==> config.mk <==
export PLATFORM = asap7
export DESIGN_NAME = sm_fv_stream_bank
export DESIGN_NICKNAME = d
export VERILOG_FILES = /design/src/rtl/sm_fv_stream_bank_pkg.sv /design/src/rtl/sm_fv_stream_bank_pp_mem.sv /design/src/rtl/sm_fv_stream_bank.sv
export SDC_FILE = /design/constraint.sdc
export NUM_CORES = 2
export LEC_CHECK = 0
export CELL_PAD_IN_SITES_DETAIL_PLACEMENT = 1
export CELL_PAD_IN_SITES_GLOBAL_PLACEMENT = 1
export CORE_UTILIZATION = 45
export CORNER = TC
export DETAILED_ROUTE_END_ITERATION = 12
export DONT_BUFFER_PORTS = 1
export PLACE_DENSITY = 0.77
export SETUP_SLACK_MARGIN = 20.0
export SLEW_MARGIN = 20
export SYNTH_ARGS = -nofsm -noshare
export SYNTH_HDL_FRONTEND = slang
export SYNTH_HIERARCHICAL = 1
export SYNTH_MINIMUM_KEEP_SIZE = 0
export SYNTH_SLANG_ARGS = --single-unit
==> constraint.sdc <==
# times in ps, capacitances in fF
create_clock -name i_clk -period 419 [get_ports i_clk]
set_clock_uncertainty 20 [all_clocks]
set_input_delay 83.8 -clock i_clk [delete_from_list [all_inputs] [get_ports i_clk]]
set_output_delay 83.8 -clock i_clk [all_outputs]
set_load 1 [all_outputs]
==> src/rtl/sm_fv_stream_bank_pkg.sv <==
// Shared types and sizes for the small feature-value bank: the stream beat
// coming from the big FV bank, the local read request and the fill-FSM states.
package sm_fv_stream_bank_pkg;

  localparam int FV_BW            = 16;
  localparam int FV_MEM_AW        = 10;
  localparam int SM_FV_HALF_DEPTH = 64;
  localparam int SM_FV_AW         = $clog2(SM_FV_HALF_DEPTH);

  localparam logic [SM_FV_AW:0] SM_FV_CNT_MAX = SM_FV_HALF_DEPTH[SM_FV_AW:0];
  localparam logic [SM_FV_AW:0] SM_FV_CNT_ONE = (SM_FV_AW+1)'(1);

  typedef struct packed {
    logic                 sos;
    logic                 eos;
    logic [FV_BW-1:0]     FV_data;
    logic [FV_MEM_AW-1:0] A;
  } FV_MEM2FV_Bank;

  typedef struct packed {
    logic                valid;
    logic [SM_FV_AW-1:0] addr;
    logic                rel;
  } sm_fv_rd_req;

  typedef enum logic [1:0] {
    F_IDLE = 2'd0,
    F_RECV = 2'd1,
    F_DROP = 2'd2
  } sm_fv_fill_e;

  // Beat counter saturates at one full half; longer slices wrap in address only.
  function automatic logic [SM_FV_AW:0] sm_fv_sat_inc(input logic [SM_FV_AW:0] v);
    return (v == SM_FV_CNT_MAX) ? v : v + SM_FV_CNT_ONE;
  endfunction

endpackage

==> src/rtl/sm_fv_stream_bank_pp_mem.sv <==
// Ping-pong line store: 2*HALF_DEPTH lines, one write port and one registered
// read port. Address is {half_sel, line}; the array itself is never reset.
module sm_fv_pp_mem
  import sm_fv_stream_bank_pkg::*;
#(
  parameter int W  = FV_BW,
  parameter int AW = SM_FV_AW
) (
  input  logic          i_clk,
  input  logic          i_reset,
  input  logic          i_we,
  input  logic [AW:0]   i_waddr,
  input  logic [W-1:0]  i_wdata,
  input  logic          i_re,
  input  logic [AW:0]   i_raddr,
  output logic [W-1:0]  o_rdata
);

  localparam int DEPTH = 2 ** (AW + 1);

  logic [W-1:0] r_mem [DEPTH];
  logic [W-1:0] r_rdata;

  always_ff @(posedge i_clk) begin
    if (i_we) begin
      r_mem[i_waddr] <= i_wdata;
    end
  end

  // Read register holds its last value when no read is accepted.
  always_ff @(posedge i_clk) begin
    if (i_reset) begin
      r_rdata <= '0;
    end else if (i_re) begin
      r_rdata <= r_mem[i_raddr];
    end
  end

  assign o_rdata = r_rdata;

endmodule

==> src/rtl/sm_fv_stream_bank.sv <==
// Small FV bank: captures streamed replay-iteration slices into a two-half
// buffer so one half fills while the Vertex PE reads the other.
//
// state  | meaning
// F_IDLE | waiting for sos; a sos+eos beat completes a 1-line slice here
// F_RECV | writing beats of a slice into half fill_sel until eos
// F_DROP | no free half at sos; discarding beats until eos
module sm_fv_stream_bank
  import sm_fv_stream_bank_pkg::*;
(
  input  logic                i_clk,
  input  logic                i_reset,
  input  FV_MEM2FV_Bank       i_stream_in,
  input  logic                i_rd_valid,
  input  logic [SM_FV_AW-1:0] i_rd_addr,
  input  logic                i_rd_release,
  output logic                o_rd_data_valid,
  output logic [FV_BW-1:0]    o_rd_data,
  output logic                o_buf_ready,
  output logic [SM_FV_AW:0]   o_line_cnt,
  output logic                o_overflow
);

  localparam int AW = SM_FV_AW;

  sm_fv_fill_e  r_state;
  logic         r_fill_sel;
  logic         r_act_sel;
  logic [1:0]   r_full;
  logic [AW:0]  r_wcnt;
  logic [AW:0]  r_cnt_q [2];
  logic         r_overflow;
  logic         r_rd_data_valid;

  sm_fv_rd_req  w_rd;
  logic         w_sos;
  logic         w_eos;
  logic         w_act_full;
  logic         w_fill_free;
  logic         w_rd_ok;
  logic         w_rel_ok;
  logic         w_we;
  logic         w_fill_done;
  logic [AW:0]  w_wcnt_nxt;
  logic [AW:0]  w_done_cnt;
  logic [1:0]   w_full_set;
  logic [1:0]   w_full_clr;
  logic [AW:0]  w_waddr;
  logic [AW:0]  w_raddr;
  logic         w_unused_a_hi;

  assign w_rd = '{valid: i_rd_valid, addr: i_rd_addr, rel: i_rd_release};

  assign w_sos       = i_stream_in.sos;
  assign w_eos       = i_stream_in.eos;
  assign w_act_full  = r_full[r_act_sel];
  assign w_fill_free = ~r_full[r_fill_sel];

  // Full flags are sampled before this cycle's release takes effect.
  assign w_rd_ok  = w_rd.valid & w_act_full;
  assign w_rel_ok = w_rd.rel & w_act_full;

  assign w_we        = (r_state == F_RECV) | ((r_state == F_IDLE) & w_sos & w_fill_free);
  assign w_fill_done = w_we & w_eos;
  assign w_wcnt_nxt  = sm_fv_sat_inc(r_wcnt);
  assign w_done_cnt  = (r_state == F_RECV) ? w_wcnt_nxt : SM_FV_CNT_ONE;

  // Fill and release never target the same half: fill only writes a non-full half.
  assign w_full_set = w_fill_done ? (2'b01 << r_fill_sel) : 2'b00;
  assign w_full_clr = w_rel_ok    ? (2'b01 << r_act_sel)  : 2'b00;

  // Upper stream address bits are discarded so lines wrap within a half.
  assign w_waddr       = {r_fill_sel, i_stream_in.A[AW-1:0]};
  assign w_unused_a_hi = ^i_stream_in.A[FV_MEM_AW-1:AW];
  assign w_raddr       = {r_act_sel, w_rd.addr};

  always_ff @(posedge i_clk) begin
    if (i_reset) begin
      r_state         <= F_IDLE;
      r_fill_sel      <= 1'b0;
      r_act_sel       <= 1'b0;
      r_full          <= 2'b00;
      r_wcnt          <= '0;
      r_cnt_q[0]      <= '0;
      r_cnt_q[1]      <= '0;
      r_overflow      <= 1'b0;
      r_rd_data_valid <= 1'b0;
    end else begin
      r_full          <= (r_full & ~w_full_clr) | w_full_set;
      r_rd_data_valid <= w_rd_ok;

      if (w_rel_ok) begin
        r_act_sel <= ~r_act_sel;
      end

      if (w_fill_done) begin
        r_cnt_q[r_fill_sel] <= w_done_cnt;
        r_fill_sel          <= ~r_fill_sel;
      end

      case (r_state)
        F_IDLE: begin
          if (w_sos) begin
            if (w_fill_free) begin
              r_wcnt <= SM_FV_CNT_ONE;
              if (!w_eos) r_state <= F_RECV;
            end else begin
              r_overflow <= 1'b1;
              if (!w_eos) r_state <= F_DROP;
            end
          end
        end
        F_RECV: begin
          r_wcnt <= w_wcnt_nxt;
          if (w_eos) r_state <= F_IDLE;
        end
        F_DROP: begin
          if (w_eos) r_state <= F_IDLE;
        end
        default: r_state <= F_IDLE;
      endcase
    end
  end

  sm_fv_pp_mem #(
    .W  (FV_BW),
    .AW (AW)
  ) u_mem (
    .i_clk   (i_clk),
    .i_reset (i_reset),
    .i_we    (w_we),
    .i_waddr (w_waddr),
    .i_wdata (i_stream_in.FV_data),
    .i_re    (w_rd_ok),
    .i_raddr (w_raddr),
    .o_rdata (o_rd_data)
  );

  assign o_rd_data_valid = r_rd_data_valid;
  assign o_buf_ready     = w_act_full;
  assign o_line_cnt      = w_act_full ? r_cnt_q[r_act_sel] : '0;
  assign o_overflow      = r_overflow;

endmodule

==> summary.txt <==
Synth top area share -> 43.6%
Final Core Density -> 48.9%
Syn Nets -> 11030
Horiz. Die Dim -> 57.8 µm
htree depth -> 3
die height -> 57.8 µm
Worst IR Drop VDD -> 0.00658 V
Final GP Congestion -> 0.593
vias per inst -> 8.58
slowest CP cell -> NAND2x1
GRT overflow -> 0
Port Buffer Count -> 0
maximum clock path buffer count -> 4
post-synthesis sequential area ratio -> 43.6%
Worst Path Class, Setup -> input port to flop
WL M2 -> 14200 µm
max-cap violation count -> 0
Detailed Place HPWL -> 25500 µm
CP peak stage delay -> 74 ps
DRC -> 0
Routed WL -> 39900 µm
antenna violation net count after detailed routing -> 0
Critical Path Source Type -> input port
M3 wire length -> 20300 µm
worst skew pair latency -> 133 ps
Site Rows -> 206
root buffer cell -> BUFx16f
Leak -> 1.40 µW
synth warn -> 33
ys flop type -> DFFHQNx1
Worst EP arrival -> 499 ps
First-pass DRT Iterations -> 5
WP buf/inv -> 2
XOR/XNOR Fraction of Synth Area -> 0.0354%
final hold vios -> 0
Syn Area/Cell -> 0.127 µm²
WP data required -> 505 ps
Initial Utilization -> 45.1%
Syn-to-layout area delta -> 8.37%
vias in the first global route -> 90195
setup_tns -> 0 ps
top cells by area, synth -> DFFHQNx1 (44%), AO21x1 (14%), NOR2x1 (13%)
Total Routing Usage GR -> 13.7%
clock-pin slew on the worst setup and hold paths -> 16 ps
fin crit share -> 98.4%
largest net degree at the start of global routing -> 137
final setup vio count -> 0
diodes inserted -> 0
status -> complete, but fails checks
Core ar. -> 3100 µm²
Power Density -> 11400 nW/µm²
io pins -> 64
CTS Buf Count -> 119
WL per Instance -> 3.44 µm
Worst Setup End Kind -> flop
failing checks -> slew limit
synthesized instance count -> 10992
filler cell count -> 19080
RSZ-0062 raised after global routing -> true
largest family of logic cells by synthesized area -> compound AO/OA/AOI/OAI gates
share of layout cells above drive strength 1 -> 23.1%
Adder-Cell Fraction of Synth Area -> 0%
routed length on M4 -> 4360 µm
critical-path cell list -> BUFx24 > NAND2x1 > BUFx6f > AO21x1 > OA21x2 > AO32x1 > AND5x1 > AO211x2
simple-gate share of the synthesized area -> 23.4%
synthesized flop and latch total -> 2094
Die ar. -> 3340 µm²
CTS tree -> done
first-pass GRT wire length -> 56600 µm
nets -> 10923
compound-cell area share of the yosys netlist -> 25.2%
Final Critical Period -> 412 ps
1st-iter DRT viols -> 2511
Vias -> 99495
maximum clock frequency -> 2430 MHz
mapped cell area -> 1400 µm²
worst slew pin tran -> 424 ps
area leader, netlist -> DFFHQNx1
Worst slew margin -> -32.5%
Max Slew Vio Count -> 117
cell family with most CP delay -> simple AND/OR/NAND/NOR gates
HP Class -> input port to flop
Cell variety after synth -> 46
CTS sink count -> 2094
worst-path fanout max -> 95
ys async rst share -> 0%
-- placed cells by master (no fill, tap or decap), drive strengths merged, types with 6 or more instances in the layout --
cell	n
AND5	7
AND3	79
AO33	34
OR2	194
AO221	23
INV	674
OA211	743
AND2	327
AO21	2297
OR4	166
AO211	6
OA21	84
BUF	1017
AO32	18
OAI21	69
NOR2	2060
AND4	34
AOI211	110
OA33	37
OR3	58
AOI21	28
AO222	7
DFFHQN	2094
NAND2	763
OAI22	22
-- cell families (layout without fill, tap and decap cells) --
logic type      after synthesis  after routing
simple gates               3694           3694
compound gates             3495           3496
flops                      2094           2094
buf+inv                    1706           1695
xor+xnor                      3              3
-- where the power goes --
group | leakage (µW) | total, µW | internal [µW] | switching (µW)
clock | 0.109 | 5740 | 3530 | 2210
sequential | 0.459 | 8350 | 7600 | 749
combinational | 0.830 | 3220 | 1830 | 1390
total | 1.40 | 17300 | 13000 | 4350
-- registers in the layout (all words and copies together), names as in the netlist, named ones only --
| name | count |
|---|---|
| r_full | 2 |
| r_fill_sel | 1 |
| r_cnt_q | 14 |
| r_act_sel | 1 |
| u_mem/r_mem | 2048 |
| r_state | 2 |
| o_overflow | 1 |
| r_wcnt | 7 |
| o_rd_data_valid | 1 |
| u_mem/o_rdata | 16 |
-- metrics by stage --
stage,worst slack (ps),std cells,area [µm²],power (µW),hold WS (ps)
after floorplan,25.8,10992,1400,11100,30.4
after global placement,-80.8,11236,1420,11400,31.9
after detailed placement,-115,11247,1420,11600,32.9
after CTS,7.83,11565,1500,17200,0.246
after global routing,12.1,11602,1520,17700,0.401
final,6.74,11602,1520,17300,10.6
-- path summary, 6_finish.rpt --
check                                   to                        start  cells after the start  slack (ps)
max          u_mem/o_rdata[0]$_SDFFE_PP0P_                 i_rd_addr[3]                      8           7
min           u_mem/r_mem[38][5]$_DFFE_PP_              i_stream_in[15]                      4          11
max reg2reg  u_mem/r_mem[12][13]$_DFFE_PP_         r_full[0]$_SDFF_PP0_                     12          16
min reg2reg    r_cnt_q[1][3]$_SDFFCE_PN0P_  r_cnt_q[1][3]$_SDFFCE_PN0P_                      1          33
-- worst register-to-register path, stage delays in order, from the launching register on --
cell	delay [ps]
DFFHQNx1	53
BUFx3	24
NAND2x2	9
OA21x2	27
OA21x2	31
INVx4	15
AND2x4	28
AND3x1	21
BUFx10	28
AND2x4	52
BUFx10	27
NOR2x1	35
AO21x1	19
-- cell type report --
cell class	instances	area (µm²)	area share (%)
multi-input cells	7193	683	45.0
inverters	651	28.9	1.91
flip-flops and latches	2094	611	40.3
well taps	620	18.1	1.19
clock inverters	27	3.50	0.231
clock buffers	191	65.9	4.35
repair buffers	826	106	7.02
-- cells in the mapped netlist (7+ instances only) --
| library cell | n |
|---|---|
| AND2x2 | 327 |
| AND3x1 | 79 |
| AND4x1 | 33 |
| AND5x1 | 7 |
| AO21x1 | 2297 |
| AO221x1 | 23 |
| AO222x2 | 7 |
| AO32x1 | 18 |
| AO33x2 | 34 |
| AOI211x1 | 110 |
| AOI21x1 | 28 |
| BUFx2 | 936 |
| BUFx3 | 92 |
| BUFx4f | 9 |
| BUFx6f | 14 |
| DFFHQNx1 | 2094 |
| INVx1 | 647 |
| NAND2x1 | 760 |
| NOR2x1 | 2059 |
| OA211x2 | 743 |
| OA21x2 | 83 |
| OA33x2 | 37 |
| OAI21x1 | 69 |
| OAI22x1 | 22 |
| OR2x2 | 194 |
| OR3x1 | 58 |
| OR4x1 | 166 |
-- what timing repair did --
item,in CTS,in global routing
hold buffers,92,4
setup buffers,7,8
cloned,1,4
pin swaps,9,21
hold endpoints to repair,1047,26
endpoints found under the setup margin,178,453
-- routing by layer --
metal	up-vias	track usage (%)	share of wire (%)
M2	56622	31.2	36
M7	-	0	0
M3	5973	30.0	51
M1	36430	-	-
M6	0	0	0.0050
M4	468	2.74	11
M5	2	2.39	2.6
No activity file was read; power rests on OpenSTA's default activity.
